**src/rtl/connect_four_game_ctrl_pkg.sv**
```systemverilog
// Shared encodings for the connect-four controller: cell/winner codes,
// FSM states, scan directions and their row/column step table.
`timescale 1ns/1ps
package connect_four_game_ctrl_pkg;

  localparam int ROWS_DEF = 8;
  localparam int COLS_DEF = 8;

  localparam logic [1:0] CELL_EMPTY = 2'b00;
  localparam logic [1:0] CELL_P1    = 2'b01;
  localparam logic [1:0] CELL_P2    = 2'b10;

  localparam logic [1:0] WIN_NONE = 2'b00;
  localparam logic [1:0] WIN_P1   = 2'b01;
  localparam logic [1:0] WIN_P2   = 2'b10;
  localparam logic [1:0] WIN_DRAW = 2'b11;

  typedef enum logic [2:0] {
    ST_IDLE,
    ST_SCAN,
    ST_PLACE,
    ST_CHECK,
    ST_OVER
  } state_t;

  // Evaluation order of the win check
  typedef enum logic [1:0] {
    DIR_H,   // horizontal
    DIR_V,   // vertical
    DIR_D,   // diagonal down-right
    DIR_A    // anti-diagonal down-left
  } dir_t;

  typedef struct packed {
    logic signed [1:0] dr;
    logic signed [1:0] dc;
  } step_t;

  // Positive walk step per direction; the negative walk uses the negation
  function automatic step_t dir_step(dir_t d);
    step_t s;
    case (d)
      DIR_H:   begin s.dr =  2'sd0; s.dc =  2'sd1; end
      DIR_V:   begin s.dr =  2'sd1; s.dc =  2'sd0; end
      DIR_D:   begin s.dr =  2'sd1; s.dc =  2'sd1; end
      default: begin s.dr =  2'sd1; s.dc = -2'sd1; end
    endcase
    return s;
  endfunction

endpackage

```
**src/rtl/connect_four_game_ctrl_btn_sync.sv**
```systemverilog
// Two-flop synchronizer plus rising-edge detector; one-cycle pulse
// registered three cycles after the input rises.
`timescale 1ns/1ps
module btn_edge_sync (
  input  logic clk,
  input  logic rst_n,
  input  logic btn,
  output logic pulse
);

  // [1:0] synchronize, [2] holds the previous synchronized level
  logic [2:0] sync_pipe;

  // Shift the level through and flag a 0->1 transition
  always_ff @(posedge clk or negedge rst_n) begin
    if (!rst_n) begin
      sync_pipe <= '0;
      pulse     <= 1'b0;
    end else begin
      sync_pipe <= {sync_pipe[1:0], btn};
      pulse     <= sync_pipe[1] & ~sync_pipe[2];
    end
  end

endmodule

```
**src/rtl/connect_four_game_ctrl.sv**
```systemverilog
// Connect-four game controller: cursor, column scan, piece placement and
// a one-cell-per-cycle win walker over four directions.
`timescale 1ns/1ps
module connect_four_game_ctrl
  import connect_four_game_ctrl_pkg::*;
#(
  parameter int ROWS = ROWS_DEF,
  parameter int COLS = COLS_DEF
) (
  input  logic                   clk_25MHz,
  input  logic                   rst_n,
  input  logic                   move_right,
  input  logic                   move_left,
  input  logic                   drop_piece,
  output logic [ROWS*COLS*2-1:0] board_out,
  output logic [2:0]             cursor_col,
  output logic [1:0]             cur_player,
  output logic [1:0]             winner,
  output logic                   busy
);

  localparam int CELLS = ROWS * COLS;
  localparam int BW    = 2 * CELLS;
  localparam int RW    = $clog2(ROWS);

  logic [2:0] btn_lvl, btn_pls;
  logic       right_p, left_p, drop_p;

  assign btn_lvl = {drop_piece, move_left, move_right};
  assign right_p = btn_pls[0];
  assign left_p  = btn_pls[1];
  assign drop_p  = btn_pls[2];

  btn_edge_sync u_sync [2:0] (
    .clk   (clk_25MHz),
    .rst_n (rst_n),
    .btn   (btn_lvl),
    .pulse (btn_pls)
  );

  state_t          state, state_nxt;
  logic [BW-1:0]   board_nxt;
  logic [2:0]      cursor_nxt, drop_col, col_nxt;
  logic [1:0]      player_nxt, winner_nxt;
  logic            busy_nxt;
  logic [6:0]      cnt, cnt_nxt;
  logic [RW-1:0]   row, row_nxt;
  dir_t            dir, dir_nxt;
  logic            walk_neg, neg_nxt;
  logic [1:0]      k, k_nxt;
  logic [2:0]      run, run_nxt, run_inc;

  step_t           st;
  int              sgn, pr, pc, idx;
  logic            in_bnds, match;
  logic [1:0]      rd_cell;

  // Next-state, board update and win walker
  always_comb begin
    state_nxt  = state;
    board_nxt  = board_out;
    cursor_nxt = cursor_col;
    player_nxt = cur_player;
    winner_nxt = winner;
    cnt_nxt    = cnt;
    col_nxt    = drop_col;
    row_nxt    = row;
    dir_nxt    = dir;
    neg_nxt    = walk_neg;
    k_nxt      = k;
    run_nxt    = run;

    // Walker target: anchor +/- k steps along the current direction
    st      = dir_step(dir);
    sgn     = walk_neg ? -1 : 1;
    pr      = int'(row)      + sgn * int'(k) * int'(st.dr);
    pc      = int'(drop_col) + sgn * int'(k) * int'(st.dc);
    in_bnds = (pr >= 0) && (pr < ROWS) && (pc >= 0) && (pc < COLS);

    // Outside CHECK the addressed cell is the scan/place anchor
    if (state != ST_CHECK) idx = int'(row) * COLS + int'(drop_col);
    else if (in_bnds)      idx = pr * COLS + pc;
    else                   idx = 0;

    rd_cell = 2'(board_out >> (2 * idx));
    match   = in_bnds && (rd_cell == cur_player);
    run_inc = run + 3'd1;

    case (state)
      ST_IDLE: begin
        if (drop_p) begin
          col_nxt   = cursor_col;
          row_nxt   = RW'(ROWS - 1);
          state_nxt = ST_SCAN;
        end else if (right_p && !left_p) begin
          if (cursor_col != 3'(COLS - 1)) cursor_nxt = cursor_col + 3'd1;
        end else if (left_p && !right_p) begin
          if (cursor_col != 3'd0) cursor_nxt = cursor_col - 3'd1;
        end
      end

      ST_SCAN: begin
        if (rd_cell == CELL_EMPTY) state_nxt = ST_PLACE;
        else if (row != '0)        row_nxt   = row - RW'(1);
        else                       state_nxt = ST_IDLE;  // column full
      end

      ST_PLACE: begin
        board_nxt = (board_out & ~(BW'(2'b11) << (2 * idx)))
                  | (BW'(cur_player) << (2 * idx));
        cnt_nxt   = cnt + 7'd1;
        dir_nxt   = DIR_H;
        neg_nxt   = 1'b0;
        k_nxt     = 2'd1;
        run_nxt   = 3'd1;
        state_nxt = ST_CHECK;
      end

      ST_CHECK: begin
        if (match && run_inc >= 3'd4) begin
          winner_nxt = cur_player;
          state_nxt  = ST_OVER;
        end else if (match && k != 2'd3) begin
          run_nxt = run_inc;
          k_nxt   = k + 2'd1;
        end else begin
          // Current walk ended: edge, mismatch or three steps taken
          if (match) run_nxt = run_inc;
          if (!walk_neg) begin
            neg_nxt = 1'b1;
            k_nxt   = 2'd1;
          end else if (dir != DIR_A) begin
            dir_nxt = dir_t'(2'(dir) + 2'd1);
            neg_nxt = 1'b0;
            k_nxt   = 2'd1;
            run_nxt = 3'd1;
          end else if (cnt == 7'(CELLS)) begin
            winner_nxt = WIN_DRAW;
            state_nxt  = ST_OVER;
          end else begin
            player_nxt = (cur_player == CELL_P1) ? CELL_P2 : CELL_P1;
            state_nxt  = ST_IDLE;
          end
        end
      end

      ST_OVER: begin
        if (drop_p) begin
          board_nxt  = '0;
          cnt_nxt    = 7'd0;
          winner_nxt = WIN_NONE;
          player_nxt = CELL_P1;
          state_nxt  = ST_IDLE;
        end
      end

      default: state_nxt = ST_IDLE;
    endcase

    busy_nxt = (state_nxt == ST_SCAN) || (state_nxt == ST_PLACE) ||
               (state_nxt == ST_CHECK);
  end

  // State, board and registered outputs
  always_ff @(posedge clk_25MHz or negedge rst_n) begin
    if (!rst_n) begin
      state      <= ST_IDLE;
      board_out  <= '0;
      cursor_col <= 3'd0;
      cur_player <= CELL_P1;
      winner     <= WIN_NONE;
      busy       <= 1'b0;
      cnt        <= 7'd0;
      drop_col   <= 3'd0;
      row        <= '0;
      dir        <= DIR_H;
      walk_neg   <= 1'b0;
      k          <= 2'd1;
      run        <= 3'd1;
    end else begin
      state      <= state_nxt;
      board_out  <= board_nxt;
      cursor_col <= cursor_nxt;
      cur_player <= player_nxt;
      winner     <= winner_nxt;
      busy       <= busy_nxt;
      cnt        <= cnt_nxt;
      drop_col   <= col_nxt;
      row        <= row_nxt;
      dir        <= dir_nxt;
      walk_neg   <= neg_nxt;
      k          <= k_nxt;
      run        <= run_nxt;
    end
  end

endmodule

```
**config.mk**
```make
export PLATFORM = asap7
export DESIGN_NAME = connect_four_game_ctrl
export DESIGN_NICKNAME = d
export VERILOG_FILES = /design/src/rtl/connect_four_game_ctrl_pkg.sv /design/src/rtl/connect_four_game_ctrl_btn_sync.sv /design/src/rtl/connect_four_game_ctrl.sv
export SDC_FILE = /design/constraint.sdc
export NUM_CORES = 1
export LEC_CHECK = 0
export BUFFER_PORTS_ARGS = -buffer_cell BUFx2_ASAP7_75t_R
export CORE_MARGIN = 1
export CORE_UTILIZATION = 52
export CORNER = TC
export CTS_CLUSTER_SIZE = 8
export DETAILED_ROUTE_END_ITERATION = 12
export PLACE_DENSITY = 0.72
export SLEW_MARGIN = 20
export SYNTH_ARGS = -nofsm -noshare
export SYNTH_HDL_FRONTEND = slang
export SYNTH_SLANG_ARGS = --single-unit
```
**constraint.sdc**
```tcl
# times in ps, capacitances in fF
create_clock -name clk_25MHz -period 1350 [get_ports clk_25MHz]
set_clock_uncertainty 15 [all_clocks]
set_input_delay 135 -clock clk_25MHz [delete_from_list [all_inputs] [get_ports clk_25MHz]]
set_output_delay 135 -clock clk_25MHz [all_outputs]
set_load 1 [all_outputs]
```
**asap7_excerpts/config.mk**
```make
# From asap7/config.mk (excerpt)
# A value set with ?= is a default, which the design's own settings replace.
export DONT_USE_CELLS          = *x1p*_ASAP7* *xp*_ASAP7*
export DONT_USE_CELLS          += SDF* ICG*
export IO_PLACER_H             ?= M4
export IO_PLACER_V             ?= M5
export PLACE_DENSITY ?= 0.60
export MIN_ROUTING_LAYER       ?= M2
export MIN_CLK_ROUTING_LAYER   ?= M4
export MAX_ROUTING_LAYER       ?= M7
```
**asap7_excerpts/tech.lef**
```lef
# From asap7/lef/asap7_tech_1x_201209.lef (excerpt)
LAYER M2
  TYPE ROUTING ;
  DIRECTION HORIZONTAL ;
  WIDTH 0.018 ;
  PITCH 0.045 0.036 ;
END M2
LAYER M3
  TYPE ROUTING ;
  DIRECTION VERTICAL ;
  PITCH 0.036 ;
  WIDTH 0.018 ;
END M3
LAYER M4
  TYPE ROUTING ;
  DIRECTION HORIZONTAL ;
  PITCH 0.048 ;
  WIDTH 0.024 ;
END M4
LAYER M5
  TYPE ROUTING ;
  DIRECTION VERTICAL ;
  PITCH 0.048 ;
  WIDTH 0.024 ;
END M5
LAYER M6
  TYPE ROUTING ;
  DIRECTION HORIZONTAL ;
  PITCH 0.064 ;
  WIDTH 0.032 ;
END M6
LAYER M7
  TYPE ROUTING ;
  DIRECTION VERTICAL ;
  PITCH 0.064 ;
  WIDTH 0.032 ;
  TYPE ROUTING ;
  DIRECTION VERTICAL ;
END M7
# From asap7/lef/asap7sc7p5t_28_R_1x_220121a.lef (excerpt)
SITE asap7sc7p5t
  CLASS CORE ;
  SIZE 0.054 BY 0.270 ;
END asap7sc7p5t
```
**asap7_excerpts/setRC.tcl**
```tcl
# From asap7/setRC.tcl (excerpt)
# kohm/um and fF/um, for estimates until the routed wires are extracted.
set_layer_rc -layer M2 -resistance 4.62311E-02 -capacitance 1.84542E-01
set_layer_rc -layer M3 -resistance 3.63251E-02 -capacitance 1.53955E-01
set_layer_rc -layer M4 -resistance 2.03083E-02 -capacitance 1.89434E-01
set_layer_rc -layer M5 -resistance 1.93005E-02 -capacitance 1.71593E-01
set_layer_rc -layer M6 -resistance 1.18619E-02 -capacitance 1.76146E-01
set_layer_rc -layer M7 -resistance 1.25311E-02 -capacitance 1.47030E-01
set_wire_rc -signal -resistance 3.23151E-02 -capacitance 1.73323E-01
set_wire_rc -clock -resistance 5.13971E-02 -capacitance 1.44549E-01
```
**asap7_excerpts/cells.lib**
```liberty
/* Parts of the Liberty data used for synthesis and timing (excerpt, values as in the source). It
   holds, for a selection of cell families, the type with the most total area after synthesis of the
   first run. Some cells of the worst setup path after layout of the first run are included. Delay
   tables are given for some arcs of that path. Of an arc's conditions, only those that set its
   delay on the path are kept. Further tables are examples, with their first few index points only.
   Units and nominal conditions, the same in each file, are given once. Everything else is left out.
   */
/* asap7/lib/NLDM/asap7sc7p5t_OA_RVT_TT_nldm_211120.lib.gz */
library (asap7sc7p5t_OA_RVT_TT_nldm_211120) {
  delay_model : table_lookup;
  capacitive_load_unit (1,ff);
  leakage_power_unit : "1pW";
  time_unit : "1ps";
  voltage_unit : "1V";
  nom_temperature : 25;
  nom_voltage : 0.7;
  operating_conditions (PVT_0P7V_25C) {
    process : 1;
    temperature : 25;
    voltage : 0.7;
  }
  lu_table_template (delay_template_7x7_x1) {
    variable_1 : input_net_transition;
    variable_2 : total_output_net_capacitance;
  }
  cell (OA211x2_ASAP7_75t_R) {
    area : 0.11664;
    pin (Y) {
      direction : output;
      function : "(A1 * B * C) + (A2 * B * C)";
      max_capacitance : 92.16;
      timing () {
        related_pin : "B";
        timing_sense : positive_unate;
        timing_type : combinational;
        when : "(A1 * A2 * C)";
        cell_fall (delay_template_7x7_x1) {
          index_1 ("5, 10, 20, 40, 80, 160, 320");
          index_2 ("1.44, 2.88, 5.76, 11.52, 23.04, 46.08, 92.16");
          values ( \
            "35.09, 39.0991, 45.5272, 56.2338, 75.6081, 113.393, 188.486", \
            "36.8354, 40.8781, 47.2683, 57.9714, 77.4708, 115.231, 190.341", \
            "40.1358, 44.159, 50.5925, 61.3056, 80.8182, 118.601, 193.693", \
            "47.7278, 51.6978, 58.1822, 68.9126, 88.4301, 126.244, 201.343", \
            "61.6576, 65.7377, 72.195, 82.9658, 102.491, 140.269, 215.308", \
            "82.877, 87.5061, 94.5731, 105.796, 125.486, 163.275, 238.28", \
            "113.474, 118.779, 126.622, 138.773, 158.961, 196.839, 271.905" \
          );
        }
      }
    }
    pin (A1) {
      direction : input;
      capacitance : 0.488092;
    }
    pin (A2) {
      direction : input;
      capacitance : 0.516908;
    }
    pin (B) {
      direction : input;
      capacitance : 0.393812;
    }
    pin (C) {
      direction : input;
      capacitance : 0.404454;
    }
  }
  cell (OAI22x1_ASAP7_75t_R) {
    area : 0.1458;
    leakage_power () {
      value : 175.944;
    }
    pin (Y) {
      direction : output;
      function : "(!A1 * !A2) + (!B1 * !B2)";
      max_capacitance : 46.08;
    }
    pin (A1) {
      direction : input;
      capacitance : 1.07027;
    }
    pin (A2) {
      direction : input;
      capacitance : 1.2082;
    }
    pin (B1) {
      direction : input;
      capacitance : 0.978748;
    }
    pin (B2) {
      direction : input;
      capacitance : 1.12179;
    }
  }
}
/* asap7/lib/NLDM/asap7sc7p5t_SEQ_RVT_TT_nldm_220123.lib */
library (asap7sc7p5t_SEQ_RVT_TT_nldm_220123) {
  power_lut_template (passive_power_template_7x1) {
    variable_1 : input_transition_time;
  }
  cell (DFFASRHQNx1_ASAP7_75t_R) {
    area : 0.37908;
    leakage_power () {
      value : 288.555;
    }
    pin (QN) {
      direction : output;
      function : "IQN";
      max_capacitance : 46.08;
    }
    pin (CLK) {
      direction : input;
      capacitance : 0.462899;
      internal_power () {
        when : "(!D * !RESETN * !SETN * !QN)";
        rise_power (passive_power_template_7x1) {
          index_1 ("5, 10, 20");
          values ( \
            "0.267014, 0.264108, 0.259228" \
          );
        }
      }
    }
    pin (D) {
      direction : input;
      capacitance : 0.561679;
    }
    pin (RESETN) {
      direction : input;
      capacitance : 0.73979;
    }
    pin (SETN) {
      direction : input;
      capacitance : 1.07945;
    }
    ff (IQN,IQNN) {
      clear : "!SETN";
      clocked_on : "CLK";
      next_state : "!D";
      preset : "!RESETN";
    }
  }
}
/* asap7/lib/NLDM/asap7sc7p5t_SIMPLE_RVT_TT_nldm_211120.lib.gz */
library (asap7sc7p5t_SIMPLE_RVT_TT_nldm_211120) {
  lu_table_template (delay_template_7x7_x1) {
    variable_1 : input_net_transition;
    variable_2 : total_output_net_capacitance;
  }
  cell (AND2x2_ASAP7_75t_R) {
    area : 0.08748;
    leakage_power () {
      value : 149.786;
    }
    pin (Y) {
      direction : output;
      function : "(A * B)";
      max_capacitance : 92.16;
    }
    pin (A) {
      direction : input;
      capacitance : 0.483326;
    }
    pin (B) {
      direction : input;
      capacitance : 0.526322;
    }
  }
  cell (AND4x2_ASAP7_75t_R) {
    area : 0.11664;
    pin (Y) {
      direction : output;
      function : "(A * B * C * D)";
      max_capacitance : 92.16;
      timing () {
        related_pin : "A";
        timing_sense : positive_unate;
        timing_type : combinational;
        cell_rise (delay_template_7x7_x1) {
          index_1 ("5, 10, 20, 40, 80, 160, 320");
          index_2 ("1.44, 2.88, 5.76, 11.52, 23.04, 46.08, 92.16");
          values ( \
            "32.781, 37.4793, 45.1791, 58.1731, 81.8767, 127.812, 219.11", \
            "33.7858, 38.5448, 46.2172, 59.23, 82.975, 128.907, 220.199", \
            "36.3414, 41.0881, 48.7521, 61.7787, 85.5139, 131.456, 222.754", \
            "42.2259, 46.9299, 54.574, 67.6223, 91.3509, 137.3, 228.606", \
            "51.1728, 55.9796, 63.7898, 76.9806, 100.775, 146.751, 238.056", \
            "64.2386, 69.2081, 76.9927, 90.1852, 114.16, 160.396, 251.738", \
            "82.1692, 87.5364, 95.6727, 108.818, 132.772, 179.23, 271.212" \
          );
        }
      }
    }
    pin (A) {
      direction : input;
      capacitance : 0.594102;
    }
    pin (B) {
      direction : input;
      capacitance : 0.551155;
    }
    pin (C) {
      direction : input;
      capacitance : 0.548683;
    }
    pin (D) {
      direction : input;
      capacitance : 0.565816;
    }
  }
  cell (NOR2x1_ASAP7_75t_R) {
    area : 0.08748;
    pin (Y) {
      direction : output;
      function : "(!A * !B)";
      max_capacitance : 46.08;
      timing () {
        related_pin : "B";
        timing_sense : negative_unate;
        timing_type : combinational;
        cell_fall (delay_template_7x7_x1) {
          index_1 ("5, 10, 20, 40, 80, 160, 320");
          index_2 ("0.72, 1.44, 2.88, 5.76, 11.52, 23.04, 46.08");
          values ( \
            "7.43746, 9.9339, 14.7059, 24.0768, 42.7838, 80.1094, 154.764", \
            "9.06089, 11.5417, 16.4448, 25.7787, 44.5342, 81.8424, 156.466", \
            "11.6821, 14.8341, 19.867, 29.299, 48.0189, 85.2409, 159.968", \
            "15.2783, 19.5744, 26.2043, 36.3938, 55.0684, 92.5107, 166.811", \
            "20.1884, 25.9605, 35.1044, 48.7026, 69.7167, 107.044, 181.205", \
            "26.9752, 34.8514, 47.2917, 66.0905, 94.0984, 135.964, 210.14", \
            "36.3657, 47.0843, 63.6853, 89.4632, 127.108, 184.665, 268.804" \
          );
        }
      }
    }
    pin (A) {
      direction : input;
      capacitance : 1.00136;
    }
    pin (B) {
      direction : input;
      capacitance : 1.01718;
    }
  }
}
```
* Yosys cells after proc, flatten, opt, wreduce, memory -nomap -nowiden
Cells that the tools add are included.
Storage, ports and cells: output and inout port bits 136, memories kept 0, word-level logic and storage cells 178, bits in read-only memories 0, bits in writable memories 0, register bits 172, bits in latches 0
Operators by class: $lt $le $gt $ge 5, equality and inequality tests 32, div/mod/pow operators 0, muxes and demuxes 62, reduce and logical (&&, ||, !) cells 33, multipliers 3, bitwise operators 10, add/subtract/negate cells 11, shift operators 3
Operators with widths (number):
- $pmux W128 S2 | 1
- $and A128 B128 Y128 | 1
- $mux W128 | 1
- $not A128 Y128 | 1
- $or A128 B128 Y128 | 1
- $shl A2 B32 Y128 | 1
- $shl A2 B32 Y128 const A | 1
- $shr A128 B32 Y2 | 1
- $add A4 B32 Y32 | 2
- $ge A32 B1 Y1 const B | 2
- $lt A32 B5 Y1 const B | 2
- $mul A32 B2 Y32 | 2
- $mux W3 | 21
- $mux W31 | 2
- $mux W2 | 21
- $mul A32 B3 Y32 | 1
- $mux W32 | 1
- $add A31 B31 Y31 | 1
- $ne A2 B2 Y1 const B | 10
- $pmux W2 S2 | 4
- $ne A3 B3 Y1 const B | 5
- $pmux W3 S5 | 1
- $pmux W7 S2 | 1
- $eq A3 B2 Y1 const B | 4
- 35 further kinds | 71

* Longest topological paths before layout
Gate-level depths: netlist of the first run.
word-level depth 20, mapped depth 27, mapped depth without buffers 23

* Modules after synthesis
From an unflattened synthesis of the first run, not the netlist that was laid out.
Second synthesis, totals: cells, all modules 1204, area total of the unflattened synthesis 163.369 um2
Modules (own cells, without submodules):
- connect_four_game_ctrl | instances 1, area each 157.726 um2, sequential area each 60.653 um2, cells an instance 1177
- btn_edge_sync | instances 3, area each 1.881 um2, sequential area each 1.516 um2, cells an instance 9

* Worst setup path before layout of the first run
No wires, ideal clock.
path type register to register, start register k[0], end register run[2], setup time 23.0 ps, stages on the path, launching flop included 28, setup slack 483.9 ps, path buffers 4, data arrival time 828.1 ps, cells stage by stage DFFASRHQNx1 -> BUFx3 -> BUFx3 -> NOR2x1 -> XNOR2x2 -> NOR2x1 -> FAx1 -> BUFx2 -> INVx1 -> AND4x2 -> OR4x1 -> AOI221x1 -> AO21x1 -> FAx1 -> INVx1 -> OR3x1 -> NOR2x1 -> AO22x1 -> BUFx6f -> OA211x2 -> OA211x2 -> OR3x1 -> AOI221x1 -> NOR2x2 -> XNOR2x1 -> OR5x1 -> OA211x2 -> NOR2x1
On the way: word-level cells in the longest chain between the ends 18, elaborated cells on any way between the ends 29, classes of those cells 3 x add/sub; 3 x mul; 4 x order compare; 3 x eq/ne; 1 x shift; 8 x mux; 7 x reduce/logical
Ends and longest elaborated chain:
- start: declaration | line connect_four_game_ctrl.sv:50 | logic [1:0] k, k_nxt;
- start signal: assignment | line connect_four_game_ctrl.sv:192 | k <= k_nxt;
- $mul A32 B3 Y32 | line connect_four_game_ctrl.sv:76, connect_four_game_ctrl.sv:77
- $mul A32 B2 Y32 | line connect_four_game_ctrl.sv:76 | pr = int'(row) + sgn * int'(k) * int'(st.dr);
- $add A4 B32 Y32 | line connect_four_game_ctrl.sv:76
- $ge A32 B1 Y1 / $lt A32 B5 Y1 (equally long branches) | line connect_four_game_ctrl.sv:78 | in_bnds = (pr >= 0) && (pr < ROWS) && (pc >= 0) && (pc < COLS);
- $logic_and A1 B1 Y1 (3 in series) | line connect_four_game_ctrl.sv:78
- $mux W31 | line connect_four_game_ctrl.sv:82 | else if (in_bnds) idx = pr * COLS + pc;
- $mux W31 | line connect_four_game_ctrl.sv:81 | if (state != ST_CHECK) idx = int'(row) * COLS + int'(drop_col);
- $shr A128 B32 Y2 | line connect_four_game_ctrl.sv:85 | rd_cell = 2'(board_out >> (2 * idx));
- $eq A2 B2 Y1 | line connect_four_game_ctrl.sv:86 | match = in_bnds && (rd_cell == cur_player);
- $logic_and A1 B1 Y1 | line connect_four_game_ctrl.sv:86
- $mux W3 | line connect_four_game_ctrl.sv:128 | if (match) run_nxt = run_inc;
- $mux W3 | line connect_four_game_ctrl.sv:132 | end else if (dir != DIR_A) begin
- $mux W3 | line connect_four_game_ctrl.sv:129 | if (!walk_neg) begin
- $mux W3 | line connect_four_game_ctrl.sv:123 | end else if (match && k != 2'd3) begin
- $mux W3 | line connect_four_game_ctrl.sv:120 | if (match && run_inc >= 3'd4) begin
- $pmux W3 S2 | line connect_four_game_ctrl.sv:89 | case (state)
- end signal: assignment | line connect_four_game_ctrl.sv:193 | run <= run_nxt;
- end: declaration | line connect_four_game_ctrl.sv:51 | logic [2:0] run, run_nxt, run_inc;
Parallel ways exist; a longest one is shown, timed or not. The select of a mux whose other input is x is not followed. A chain may end at the register's enable or synchronous reset.

* Worst setup path after layout of the first run
start register k[0], end register winner[0]
On the way: word-level cells in the longest chain between the ends 15, elaborated cells on any way between the ends 28, classes of those cells 3 x add/sub; 3 x mul; 4 x order compare; 6 x eq/ne; 1 x shift; 4 x mux; 7 x reduce/logical
Ends and longest elaborated chain:
- $mul A32 B3 Y32 | line connect_four_game_ctrl.sv:76, connect_four_game_ctrl.sv:77
- $mul A32 B2 Y32 | line connect_four_game_ctrl.sv:76
- $add A4 B32 Y32 | line connect_four_game_ctrl.sv:76
- $ge A32 B1 Y1 / $lt A32 B5 Y1 (equally long branches) | line connect_four_game_ctrl.sv:78
- $logic_and A1 B1 Y1 (3 in series) | line connect_four_game_ctrl.sv:78
- $mux W31 | line connect_four_game_ctrl.sv:82
- $mux W31 | line connect_four_game_ctrl.sv:81
- $shr A128 B32 Y2 | line connect_four_game_ctrl.sv:85
- $eq A2 B2 Y1 | line connect_four_game_ctrl.sv:86
- $logic_and A1 B1 Y1 | line connect_four_game_ctrl.sv:86
- $logic_and A1 B1 Y1, on equally long branches | line connect_four_game_ctrl.sv:120, connect_four_game_ctrl.sv:123
- $ne A3 B3 Y1 (no line) / $mux W2 (equally long branches)
- $reduce_and A6 Y1 (no line) / $pmux W2 S2 (equally long branches)
- end signal: assignment | line connect_four_game_ctrl.sv:185 | winner <= winner_nxt;
- end: declaration | line connect_four_game_ctrl.sv:18 | output logic [1:0] winner,
Parallel ways exist; a longest one is shown, timed or not.

* Cells and area after synthesis of the first run, for the excerpt's cell types
Instances and area:
- DFFASRHQNx1 | number 172, area 65.202 um2
- OAI22x1 | number 130, area 18.954 um2
- AND2x2 | number 107, area 9.360 um2
- OA211x2 | number 28, area 3.266 um2
- NOR2x1 | number 19, area 1.662 um2
- AND4x2 | number 1, area 0.117 um2
- other types (45) | number 656, area 59.588 um2
- all cells | number 1113, area 158.149 um2

* Worst setup path after layout of the first run, arc by arc
Loads are pin plus wire capacitance. Wire resistance can move a delay away from a plain table lookup.
Start of the path: path type register to register, launch clock arrival 86.0 ps
Arc by arc:
- DFFASRHQNx1 | arc CLK to QN, transitions rise to rise, input wire delay 0.0 ps, input transition 16.7 ps, output load 13.42 fF, arc delay 114.1 ps, output arrival 200.1 ps
- NOR2x1 | arc A to Y, transitions rise to fall, input wire delay 1.1 ps, input transition 132.6 ps, output load 0.91 fF, arc delay 31.7 ps, output arrival 232.9 ps
- XNOR2x2 | arc B to Y, transitions fall to rise, input wire delay 0.1 ps, input transition 32.6 ps, output load 3.75 fF, arc delay 40.8 ps, output arrival 273.8 ps
- NOR2x1 | arc B to Y, transitions rise to fall, input wire delay 0.3 ps, input transition 24.3 ps, output load 1.58 fF, arc delay 16.3 ps, output arrival 290.4 ps
- FAx1 | arc CI to SN, transitions fall to fall, input wire delay 0.1 ps, input transition 17.2 ps, output load 5.95 fF, arc delay 136.9 ps, output arrival 427.4 ps
- INVx1 | arc A to Y, transitions fall to rise, input wire delay 0.5 ps, input transition 174.7 ps, output load 0.66 fF, arc delay 28.7 ps, output arrival 456.6 ps
- AND4x2 | arc A to Y, transitions rise to rise, input wire delay 0.0 ps, input transition 34.8 ps, output load 2.58 fF, arc delay 44.4 ps, output arrival 501.0 ps
- OR4x1 | arc A to Y, transitions rise to rise, input wire delay 0.1 ps, input transition 22.2 ps, output load 1.77 fF, arc delay 22.9 ps, output arrival 524.0 ps
- AOI221x1 | arc B1 to Y, transitions rise to fall, input wire delay 0.1 ps, input transition 19.5 ps, output load 4.99 fF, arc delay 41.9 ps, output arrival 566.0 ps
- AO21x1 | arc B to Y, transitions fall to fall, input wire delay 0.8 ps, input transition 76.2 ps, output load 2.20 fF, arc delay 40.6 ps, output arrival 607.5 ps
- FAx1 | arc B to CON, transitions fall to rise, input wire delay 0.2 ps, input transition 21.4 ps, output load 1.01 fF, arc delay 28.0 ps, output arrival 635.7 ps
- FAx1 | arc CON to SN, transitions rise to fall, input wire delay 0.0 ps, input transition 39.3 ps, output load 0.70 fF, arc delay 18.0 ps, output arrival 653.7 ps
- INVx1 | arc A to Y, transitions fall to rise, input wire delay 0.1 ps, input transition 27.1 ps, output load 0.69 fF, arc delay 12.9 ps, output arrival 666.6 ps
- OR3x1 | arc A to Y, transitions rise to rise, input wire delay 0.0 ps, input transition 13.8 ps, output load 1.11 fF, arc delay 17.7 ps, output arrival 684.3 ps
- NOR2x1 | arc B to Y, transitions rise to fall, input wire delay 0.1 ps, input transition 15.2 ps, output load 1.59 fF, arc delay 13.7 ps, output arrival 698.0 ps
- AO22x1 | arc B1 to Y, transitions fall to fall, input wire delay 0.2 ps, input transition 25.7 ps, output load 7.65 fF, arc delay 55.3 ps, output arrival 753.5 ps
- OA211x2 | arc B to Y, transitions fall to fall, input wire delay 0.9 ps, input transition 61.5 ps, output load 0.50 fF, arc delay 52.6 ps, output arrival 806.9 ps
- OA211x2 | arc C to Y, transitions fall to fall, input wire delay 0.0 ps, input transition 15.7 ps, output load 0.95 fF, arc delay 39.2 ps, output arrival 846.1 ps
- OR3x1 | arc C to Y, transitions fall to fall, input wire delay 0.1 ps, input transition 15.3 ps, output load 1.24 fF, arc delay 32.7 ps, output arrival 878.9 ps
- AOI221x1 | arc A2 to Y, transitions fall to rise, input wire delay 0.2 ps, input transition 15.6 ps, output load 4.18 fF, arc delay 36.8 ps, output arrival 915.9 ps
- NOR2x2 | arc A to Y, transitions rise to fall, input wire delay 1.0 ps, input transition 81.4 ps, output load 3.17 fF, arc delay 30.2 ps, output arrival 947.1 ps
- XNOR2x1 | arc B to Y, transitions fall to fall, input wire delay 0.3 ps, input transition 31.2 ps, output load 3.08 fF, arc delay 33.4 ps, output arrival 980.8 ps
- OR5x1 | arc C to Y, transitions fall to fall, input wire delay 0.2 ps, input transition 28.5 ps, output load 4.91 fF, arc delay 67.3 ps, output arrival 1048.2 ps
- AO21x1 | arc A1 to Y, transitions fall to fall, input wire delay 1.4 ps, input transition 48.3 ps, output load 2.73 fF, arc delay 39.3 ps, output arrival 1088.9 ps
- AO22x2 | arc A1 to Y, transitions fall to fall, input wire delay 0.2 ps, input transition 25.3 ps, output load 0.68 fF, arc delay 30.1 ps, output arrival 1119.2 ps
End of the path: data arrival time 1119.3 ps, data required time 1414.5 ps, setup slack 295.2 ps

==> Implementation_results.wiki, run 1 <==
{| class="wikitable"
! Metric !! Value
|-
| Sequential-to-total area share from yosys stat || 0.412
|-
| Core area || 300 um2
|-
| Synthesized area per cell || 0.142 um2
|-
| Final period utilization || 0.781
|-
| Area contributors post-synth || DFFASRHQNx1 (41%), OAI22x1 (12%), AND2x2 (5.9%)
|-
| Transition at the pin with the smallest max-transition slack || roughly 230 ps
|-
| Routed wl M3 || 2010 um
|-
| Run status || complete, no violations
|-
| Peak clock frequency supported by timing || 0.948 GHz
|-
| Proportion of layout cells with a drive suffix above 1 || 0.335
|-
| Maximum fanout along the worst path || 16
|-
| Worst setup SP type || register
|-
| # resized after CTS || 0
|-
| Vias in the first global route || 10600
|-
| Number of top-level pins || 141
|-
| M4 layer wire length in the routed design || 522 um
|-
| Clock tree root buffer cell || BUFx4
|-
| Worst max-slew margin expressed relative to the limit || 0.272
|-
| Predominant post-synthesis flop cell || DFFASRHQNx1
|-
| Required time at the endpoint of the critical path || 1414 ps
|-
| Count of buffers inserted at the top-level ports || 140
|-
| TNS Setup || 0 ps
|-
| Post-synthesis cell type with the largest combined area || DFFASRHQNx1
|-
| Effective utilization at floorplan || 0.526
|-
| Worst Hold Class || register to register
|-
| Routed M2 length || 1440 um
|-
| Category of the most critical setup path || register to register
|-
| Mapped Area || 158 um2
|-
| Final HPWL DP || about 2900 um
|-
| Gr usage total || 0.128
|-
| Proportion of synthesized flip-flops having asynchronous set or reset || 1.00
|-
| Routed Antenna Nets || 0
|-
| Die X-Extent || 19.4 um
|-
| Cell area reported after detailed placement || 174 um2
|-
| Post-detailed-route wirelength per cell || 2.69 um
|-
| Count of cell types in the netlist || 51
|-
| Clock network latency to the later pin of the worst-skew pair || 89 ps
|-
| First-pass GRT wire length || 6070 um
|-
| Count leader, synth || DFFASRHQNx1
|-
| CTS tree || done
|-
| Final Slew Violations || 0
|-
| Placed cell count || 1480
|-
| Initial DRC Count || 390
|-
| Final std cell area, no fill || 179 um2
|-
| Minimum period implied by the final worst setup slack || between 1000 and 1500 ps
|-
| Number of hold violations in the final report || 0
|-
| Area share of the largest cell type after synthesis || 0.412
|-
| Antenna cells || 0
|-
| Aggregate global routing overflow || 0
|-
| Top cell types by occurrence after synthesis || DFFASRHQNx1 (172), INVx1 (168), OAI22x1 (130), AND2x2 (107), AO21x1 (87)
|-
| Number of CTS-inserted buffers || 17
|-
| Instance count of the mapped netlist || between 1000 and 1500
|-
| Clock-pin slew of the registers on the worst-case setup and hold paths || 17 ps
|-
| Overall die area || 378 um2
|-
| Non-filler instance count after layout || 1512
|-
| Die span in y || 19.4 um
|-
| Final number of setup-violating endpoints || 0
|-
| Detailed Routing Iterations Pass 1 || 4
|-
| Clk sinks || 172
|-
| Count of hold buffers inserted by post-cts repair || 0
|-
| Layout area overhead || 13.2%
|-
| Unrepaired setup endpoints after global routing || no
|-
| Number of buffers added for setup after CTS || 0
|-
| Largest net degree at the start of global routing || between 80 and 90
|-
| Number of H-tree levels || 4
|-
| Flop and latch count out of synthesis || about 170
|-
| Maxcap violations || 0
|-
| Count of warnings emitted by yosys || 1
|-
| Drt total wl || 4060 um
|-
| Post-detailed-route via-to-cell ratio || 8.05
|-
| Nets@finish || 1380
|-
| Final hold slack || 29.0 ps
|-
| Vias after detailed routing || 12200
|-
| Gpl congestion || 0.622
|-
| Arrival time at the worst endpoint || between 1000 and 1500 ps
|-
| Number of standard-cell rows in the floorplan || 64
|-
| Post-route DRC || 0
|-
| Crit end category || register
|-
| Clk buf depth || 2
|}
-- sequential cells by signal, indices dropped and copies added, names as in the netlist --
signal / cells
k: 2
row: 3
board_out: 128
cursor_col: 3
dir: 2
state: 3
u_sync.sync_pipe: 9
drop_col: 3
run: 3
busy: 1
cur_player: 2
u_sync.pulse: 3
winner: 2
cnt: 7
walk_neg: 1
-- layer usage --
layer	global-route usage	share of wire	vias up
M1	-	-	4214
M2	0.305	0.35	6813
M3	0.260	0.49	1034
M4	0.0380	0.13	111
M5	0.0244	0.023	0
M6	0	0	0
M7	0	0	-
-- metrics by stage --
step	util	setup WS [ps]
6_report	0.596	295
5_1_grt	0.596	267
4_1_cts	0.596	310
3_5_place_dp	0.578	313
3_3_place_gp	0.578	327
2_1_floorplan	-	484
-- cell families (layout without fill, tap and decap cells) --
kind of cell / Yosys count / count (layout) / share of synthesized area
AO/OA/AOI/OAI: 379 / 379 / 0.306
XOR/XNOR: 21 / 21 / 0.0215
adder cells (fa/ha/maj): 4 / 4 / 0.00516
buffers and inverters: 248 / 348 / 0.0880
flip-flops: 172 / 172 / 0.412
other: 1 / 172 / 0.000277
AND/OR/NAND/NOR: 288 / 288 / 0.167
-- worst max-delay path, stage by stage, from the launching register on --
cell	delay, ps
DFFASRHQNx1	114
NOR2x1	32
XNOR2x2	41
NOR2x1	16
FAx1	137
INVx1	29
AND4x2	44
OR4x1	23
AOI221x1	42
AO21x1	41
FAx1	46
INVx1	13
OR3x1	18
NOR2x1	14
AO22x1	55
OA211x2	53
OA211x2	39
OR3x1	33
AOI221x1	37
NOR2x2	30
XNOR2x1	33
OR5x1	67
AO21x1	39
AO22x2	30
-- worst paths after layout --
| check | startpoint | endpoint | slack [ps] | cells after the start |
|---|---|---|---|---|
| min in group asynchronous | rst_n | board_out[64]$_DFFE_PN0P_ | 61 | 1 |
| max reg2reg | k[0]$_DFFE_PN1P_ | winner[0]$_DFFE_PN0P_ | 295 | 23 |
| min | u_sync[2].sync_pipe[1]$_DFF_PN0_ | u_sync[2].sync_pipe[2]$_DFF_PN0_ | 29 | 1 |
| max | k[0]$_DFFE_PN1P_ | winner[0]$_DFFE_PN0P_ | 295 | 23 |
| min reg2reg | u_sync[2].sync_pipe[1]$_DFF_PN0_ | u_sync[2].sync_pipe[2]$_DFF_PN0_ | 29 | 1 |
| max in group asynchronous | rst_n | k[0]$_DFFE_PN1P_ | 1037 | 2 |
-- placed cells by master, fill, tap and decap left out, drive strengths merged, types with 3 or more instances in the layout --
master       n
INV        183
DFFASRHQN  172
TIEHI      172
BUF        163
OAI22      130
AND2       107
AO21        90
OA21        40
OR3         35
NAND2       33
OA22        30
OR2         30
OA211       28
NOR2        20
AND3        20
XNOR2       17
AND4        17
OR4         15
OAI21       10
AOI21        8
OA222        8
AO22         7
OA31         5
NOR3         4
AO211        4
AOI221       4
AO32         4
FA           4
XOR2         4
OR5          3
AOI22        3
OA221        3
AO221        3
-- cell type report --
| type | instances | area [um2] |
|---|---|---|
| inverters | 172 | 7.60 |
| clock inverters | 13 | 1.75 |
| flip-flops and latches | 172 | 65.2 |
| repair buffers | 144 | 10.7 |
| well taps | 128 | 3.73 |
| tie cells | 172 | 7.52 |
| clock buffers | 19 | 3.62 |
| multi-input cells | 692 | 79.0 |
| fillers | 1621 | 121 |
Power of run 1 is not shown: default switching activity piles up to over one toggle a cycle in this logic, so the estimate is an artifact.
==> run 2: changes to the inputs <==
==> constraint.sdc (replaced) <==
# times in ps, capacitances in fF
create_clock -name clk_25MHz -period 990 [get_ports clk_25MHz]
set_clock_uncertainty 15 [all_clocks]
set_input_delay 99 -clock clk_25MHz [delete_from_list [all_inputs] [get_ports clk_25MHz]]
set_output_delay 99 -clock clk_25MHz [all_outputs]
set_load 1 [all_outputs]
==> run 2 against run 1 <==
Compared with the run above: the flow now finishes with violations (slew limit); utilization increased by 0.44 points; sequential share of layout area decreased by 0.27 points; critical path depth unchanged; hold slack got worse by 20 ps; first-iteration DRC count decreased by 16%; non-clock buffer count increased by 6; die area unchanged; count of clock-buffer cells in the layout increased by 3.
==> Implementation_results.wiki, run 2 (synthesis results as in run 1) <==
{| class="wikitable"
! Metric !! Value
|-
| Clock tree root buffer cell || BUFx4
|-
| Effective utilization at floorplan || 0.526 (unchanged)
|-
| CTS tree || done
|-
| Die X-Extent || 19.4 um (unchanged)
|-
| Proportion of layout cells with a drive suffix above 1 || 0.338 (+0.00287)
|-
| Maximum single-stage delay on the critical path || 103 ps (-33 ps)
|-
| Number of hold violations in the final report || 0 (unchanged)
|-
| Die span in y || 19.4 um (unchanged)
|-
| Routed Antenna Nets || 0 (unchanged)
|-
| Detailed Routing Iterations Pass 1 || 4 (unchanged)
|-
| Peak clock frequency supported by timing || 1.06 GHz (+12%)
|-
| Clock network latency to the later pin of the worst-skew pair || 90 ps (about the same)
|-
| Gr usage total || 0.130 (+0.00136)
|-
| Required time at the endpoint of the critical path || 1055 ps (-360 ps)
|-
| Violated checks || slew limit
|-
| Core area || 300 um2 (unchanged)
|-
| CP cell instances || XNOR2x2 > NOR2x1 > FAx1 > BUFx3 > INVx1 > AND4x2 > OR4x1 > AOI221x1 > AO21x1 > FAx1 > INVx1 > OR3x1 > NOR2x1 > AO22x1 > OA211x2 > OA211x2 > OR3x1 > AOI221x1 > NOR2x2 > XNOR2x1 > OR5x1 > AO21x1 > AO22x2
|-
| Number of CTS-inserted buffers || 17 (unchanged)
|-
| FF-to-FF setup slack || 48 ps (-247 ps)
|-
| Number of flip-flops under the largest register name || 128 (unchanged)
|-
| FILL cells || 1589 (-2.0%)
|-
| Number of buffers added for setup after CTS || 0 (unchanged)
|-
| Maxcap violations || 0 (unchanged)
|-
| Clk buf depth || 2 (unchanged)
|-
| Category of the most critical setup path || register to register
|-
| Arrival time at the worst endpoint || 1007 ps (-113 ps)
|-
| Buffers & Inverters on Critical Path || 3 (+1)
|-
| Number of top-level pins || 141 (unchanged)
|-
| Post-detailed-route wirelength per cell || 2.72 um (+1.0%)
|-
| Number of H-tree levels || 4 (unchanged)
|-
| Vias in the first global route || 10600 (-0.58%)
|-
| Nets@finish || 1386 (+0.43%)
|-
| Post-route DRC || 0 (unchanged)
|-
| Layout area overhead || 14.1%
|-
| Final HPWL DP || 2870 um (+0.49%)
|-
| Maximum fanout along the worst path || 11 (-5)
|-
| Worst setup SP type || register
|-
| Unrepaired setup endpoints after global routing || no
|-
| TNS Setup || 0 ps (unchanged)
|-
| Worst Hold Class || input pin to async pin
|-
| Run status || complete, but fails checks
|-
| Vias after detailed routing || 12200 (+0.62%)
|-
| Final core utilization || 0.600 (+0.00442)
|-
| Registers with the most flip-flops || board_out x128, u_sync.sync_pipe x9, cnt x7
|-
| Sequential standard cell area || 65.2 um2 (unchanged)
|-
| Transition at the pin with the smallest max-transition slack || 373 ps (+140 ps)
|-
| Category of cells accounting for the largest share of critical-path delay || compound AO/OA/AOI/OAI gates
|-
| First-pass GRT wire length || 6130 um (+1.0%)
|-
| Highest-count cells in the layout ignoring fill and taps || DFFASRHQNx1 (172), TIEHIx1 (172), INVx1 (168)
|-
| Area occupied by multi-input gates || 79.0 um2 (unchanged)
|-
| Final period utilization || 0.952 (+0.170)
|-
| Worst max-slew margin expressed relative to the limit || -0.164 (-0.436)
|-
| Number of standard-cell rows in the floorplan || 64 (unchanged)
|-
| # resized after CTS || 0 (unchanged)
|-
| Final number of setup-violating endpoints || 0 (unchanged)
|-
| Largest net degree at the start of global routing || 96 (+7.9%)
|-
| Aggregate global routing overflow || 0 (unchanged)
|-
| Reg with most FFs || board_out
|-
| Clk sinks || 172 (unchanged)
|-
| Crit end category || register
|-
| Clock-pin slew of the registers on the worst-case setup and hold paths || 19 ps (+2 ps)
|-
| Final hold slack || 8.70 ps (-20.3 ps)
|-
| Gpl congestion || 0.629 (+1.2%)
|-
| Final Slew Violations || 49 (+49)
|-
| Drt total wl || 4120 um (+1.4%)
|-
| Overall die area || 378 um2 (unchanged)
|-
| Post-detailed-route via-to-cell ratio || 8.07 (+0.22%)
|-
| Antenna cells || 0 (unchanged)
|-
| Initial DRC Count || 326 (-16%)
|-
| CP max-delay cell || DFFASRHQNx1
|-
| Count of buffers inserted at the top-level ports || 140 (unchanged)
|-
| Minimum period implied by the final worst setup slack || 942 ps (-113 ps)
|}
[run 2: changes by cell type in the layout (fill, tap and decap cells not counted), sizes merged]
cell     change
INV          -5
CKINVDC      +2
BUF          +9
[run 2: path summary, 6_finish.rpt]
path | start | endpoint | cells past startpoint
worst min register to register | u_sync[2].sync_pipe[1]$_DFF_PN0_ | u_sync[2].sync_pipe[2]$_DFF_PN0_ | 1
worst max-delay path | k[1]$_DFFE_PN0P_ | winner[1]$_DFFE_PN0P_ | 23
min in group clk_25MHz | move_left | u_sync[1].sync_pipe[0]$_DFF_PN0_ | 2
worst min-delay path | rst_n | board_out[64]$_DFFE_PN0P_ | 1
max in group asynchronous | rst_n | run[0]$_DFFE_PN1P_ | 2
worst max register to register | k[1]$_DFFE_PN0P_ | winner[1]$_DFFE_PN0P_ | 23
[run 2: final cells by class]
type                    instances  share of cell area
multi-input cells             692               0.438
flip-flops and latches        172               0.361
inverters                     172              0.0421
clock inverters                10              0.0107
repair buffers                150              0.0621
tie cells                     172              0.0417
well taps                     128              0.0207
clock buffers                  22              0.0234
[run 2: per-stage QoR]
step	instance area, um2	setup WS (ps)	cells
after detailed placement	174	67.6	1483
after global routing	180	19.2	1518
after floorplan	166	124	1284
final	180	47.9	1518
after CTS	180	59.3	1518
after global placement	174	78.5	1483
[run 2: worst register-to-register path, delay by kind of cell, from the launching register on]
kind / cells / stage delay [ps]
adders and majority gates: 2 / 89
and+or+nand+nor: 8 / 241
buffers and inverters: 3 / 57
DFF: 1 / 103
xor gates and xnor gates: 2 / 93
AOI/OAI and AO/OA: 8 / 336
[run 2: layer usage]
metal / wire (um) / global-route usage
M4: 598 / 0.0411
M6: 1 / 0
M7: 0 / 0
M2: 1420 / 0.311
M5: 87 / 0.0214
M3: 2010 / 0.261
[run 2: timing repair]
item	CTS	global route
hold buffers	3	0
endpoints found under the setup margin	0	0
endpoints found under the hold margin	3	0
Power of run 2 is left out for the same reason.
==> run 3: changes to the inputs <==
--- a/config.mk
+++ b/config.mk
@@ -5,13 +5,14 @@
 export SDC_FILE = /design/constraint.sdc
 export NUM_CORES = 1
 export LEC_CHECK = 0
-export BUFFER_PORTS_ARGS = -buffer_cell BUFx2_ASAP7_75t_R
+export BUFFER_PORTS_ARGS = -buffer_cell BUFx3_ASAP7_75t_R
 export CORE_MARGIN = 1
 export CORE_UTILIZATION = 52
 export CORNER = TC
 export CTS_CLUSTER_SIZE = 8
 export DETAILED_ROUTE_END_ITERATION = 12
 export PLACE_DENSITY = 0.72
+export RECOVER_POWER = 50
 export SLEW_MARGIN = 20
 export SYNTH_ARGS = -nofsm -noshare
 export SYNTH_HDL_FRONTEND = slang
==> run 3 against run 2 <==
Compared with the run above: the flow still finishes with violations (slew limit); die area unchanged; hold slack gained 4.2 ps; via count fell by 0.47%; sequential share of layout area is 0.10 points lower; count of clock-buffer cells in the layout fell by 3; critical endpoint unchanged.
==> Implementation_results.wiki, run 3 (synthesis results as in run 1) <==
{| class="wikitable"
! Metric !! Value
|-
| Nets@finish || 1388 (+0.14%)
|-
| Worst max-slew margin expressed relative to the limit || -0.0191 (+0.145)
|-
| Worst setup SP type || register
|-
| M4 layer wire length in the routed design || 584 um (-2.3%)
|-
| Clock network latency to the later pin of the worst-skew pair || 89 ps (about the same)
|-
| Count of hold buffers inserted by post-cts repair || 3 (unchanged)
|-
| Final core utilization || 0.602 (+0.00170)
|-
| FILL cells || 1642 (+3.3%)
|-
| Reg with most FFs || board_out
|-
| Routed wl M3 || 2020 um (+0.35%)
|-
| Layout area overhead || 14.4%
|-
| Registers with the most flip-flops || board_out x128, u_sync.sync_pipe x9, cnt x7
|-
| Overall die area || 378 um2 (unchanged)
|-
| Maxcap violations || 0 (unchanged)
|-
| Maximum single-stage delay on the critical path || 106 ps (+3 ps)
|-
| Gpl congestion || 0.637 (+1.4%)
|-
| Initial DRC Count || 312 (-4.3%)
|-
| Highest-count cells in the layout ignoring fill and taps || DFFASRHQNx1 (172), TIEHIx1 (172), INVx1 (168)
|-
| Post-route DRC || 0 (unchanged)
|-
| Buffers & Inverters on Critical Path || 3 (unchanged)
|-
| Proportion of layout cells with a drive suffix above 1 || 0.339 (+0.000476)
|-
| Routed M2 length || 1420 um (+0.21%)
|-
| Final Slew Violations || 15 (-69%)
|-
| Die X-Extent || 19.4 um (unchanged)
|-
| Core area || 300 um2 (unchanged)
|-
| Routed Antenna Nets || 0 (unchanged)
|-
| Number of CTS-inserted buffers || 17 (unchanged)
|-
| Number of hold violations in the final report || 0 (unchanged)
|-
| CTS tree || done
|-
| Clock tree root buffer cell || BUFx4
|-
| Effective utilization at floorplan || 0.526 (unchanged)
|-
| Detailed Routing Iterations Pass 1 || 4 (unchanged)
|-
| Post-detailed-route wirelength per cell || 2.71 um (-0.19%)
|-
| Number of buffers added for setup after CTS || 0 (unchanged)
|-
| Number of flip-flops under the largest register name || 128 (unchanged)
|-
| Die span in y || 19.4 um (unchanged)
|-
| First-pass GRT wire length || 6110 um (-0.31%)
|-
| Category of cells accounting for the largest share of critical-path delay || compound AO/OA/AOI/OAI gates
|-
| Gr usage total || 0.129 (-0.000479)
|-
| Final number of setup-violating endpoints || 0 (unchanged)
|-
| Unrepaired setup endpoints after global routing || no
|-
| Peak clock frequency supported by timing || 1.05 GHz (-0.72%)
|-
| Maximum fanout along the worst path || 11 (unchanged)
|-
| Category of the most critical setup path || register to register
|-
| Vias in the first global route || 10600 (+0.57%)
|-
| Number of standard-cell rows in the floorplan || 64 (unchanged)
|-
| Clk sinks || 172 (unchanged)
|-
| Crit end category || register
|-
| Minimum period implied by the final worst setup slack || 949 ps (+6.86 ps)
|-
| Antenna cells || 0 (unchanged)
|-
| Aggregate global routing overflow || 0 (unchanged)
|-
| Drt total wl || 4120 um (-0.12%)
|-
| Count of buffers inserted at the top-level ports || 140 (unchanged)
|-
| CP cell instances || XNOR2x2 > NOR2x1 > FAx1 > BUFx3 > INVx1 > AND4x2 > OR4x1 > AOI221x1 > AO21x1 > FAx1 > INVx1 > OR3x1 > NOR2x1 > AO22x1 > OA211x2 > OA211x2 > OR3x1 > AOI221x1 > NOR2x2 > XNOR2x1 > OR5x1 > AO21x1 > AO22x2
|-
| TNS Setup || 0 ps (unchanged)
|-
| Post-detailed-route via-to-cell ratio || 8.02 (-0.54%)
|-
| CP max-delay cell || DFFASRHQNx1
|-
| Run status || complete, but fails checks
|-
| Number of top-level pins || 141 (unchanged)
|-
| Final HPWL DP || 2890 um (+0.82%)
|-
| Clock-pin slew of the registers on the worst-case setup and hold paths || 18 ps (about the same)
|-
| Arrival time at the worst endpoint || 1012 ps (+6 ps)
|-
| Largest net degree at the start of global routing || 108 (+13%)
|-
| Final period utilization || 0.959 (+0.00693)
|-
| Required time at the endpoint of the critical path || 1053 ps (about the same)
|-
| Number of H-tree levels || 4 (unchanged)
|-
| Worst Hold Class || input pin to register
|-
| # resized after CTS || 0 (unchanged)
|-
| Violated checks || slew limit
|-
| Clk buf depth || 2 (unchanged)
|-
| Vias after detailed routing || 12200 (-0.47%)
|-
| Transition at the pin with the smallest max-transition slack || 326 ps (-46.4 ps)
|}
run 3: changes by cell type in the layout (fill, tap and decap cells not counted):
cell | previous run | this run
BUFx8 | 1 | 0
BUFx2 | 143 | 60
CKINVDCx8 | 1 | 0
BUFx6f | 2 | 1
INVx8 | 0 | 1
INVx3 | 1 | 3
BUFx3 | 5 | 92
BUFx10 | 19 | 17
INVx4 | 2 | 1
INVx6 | 2 | 4
CKINVDCx5p33 | 2 | 1
BUFx4f | 1 | 0
run 3: final timing paths:
path / endpoint / depth (start not counted) / start / slack [ps]
setup / recovery: winner[1]$_DFFE_PN0P_ / 23 / k[1]$_DFFE_PN0P_ / 41
hold reg to reg: u_sync[2].sync_pipe[1]$_DFF_PN0_ / 1 / u_sync[2].sync_pipe[0]$_DFF_PN0_ / 31
max in group asynchronous: run[0]$_DFFE_PN1P_ / 3 / rst_n / 457
setup reg to reg: winner[1]$_DFFE_PN0P_ / 23 / k[1]$_DFFE_PN0P_ / 41
min in group asynchronous: board_out[65]$_DFFE_PN0P_ / 1 / rst_n / 47
hold / removal: u_sync[1].sync_pipe[0]$_DFF_PN0_ / 2 / move_left / 13
run 3: final cells by class:
class / count / area (um2) / area share
Tap cell: 128 / 3.73 / 0.0206
Clock inverter: 12 / 1.72 / 0.00951
Clock buffer: 19 / 3.65 / 0.0201
Timing Repair Buffer: 152 / 12.5 / 0.0691
Multi-Input combinational cell: 692 / 79.0 / 0.437
Tie cell: 172 / 7.52 / 0.0416
Sequential cell: 172 / 65.2 / 0.360
Inverter: 172 / 7.60 / 0.0420
run 3: worst reg2reg max path, stage delays in order, from the launching register on:
cell and delay (ps):
DFFASRHQNx1 106, XNOR2x2 59, NOR2x1 17, FAx1 43, BUFx3 32, INVx1 11, AND4x2 38, OR4x1 22
AOI221x1 40, AO21x1 40, FAx1 45, INVx1 13, OR3x1 19, NOR2x1 14, AO22x1 56, OA211x2 57
OA211x2 39, OR3x1 33, AOI221x1 37, NOR2x2 32, XNOR2x1 34, OR5x1 68, AO21x1 40, AO22x2 30
run 3: through the flow:
step                std cells  cell area [um2]  hold WS (ps)  worst slack [ps]
floorplan                1284              166          31.6               124
global placement         1484              176          31.9              77.4
detailed placement       1484              176          32.2              61.1
CTS                      1518              182          9.70              55.7
global route             1519              181          8.59              18.3
finish                   1519              181          12.9              41.0
run 3: routing by layer:
metal  global-route usage  part of all wire  up-vias
M1                      -                 -     4231
M2                  0.308              0.35     6737
M3                  0.262              0.49     1089
M4                 0.0383              0.14      132
M5                 0.0232             0.021        0
M6                      0                 0        0
M7                      0                 0        -
Power of run 3 is left out for the same reason.
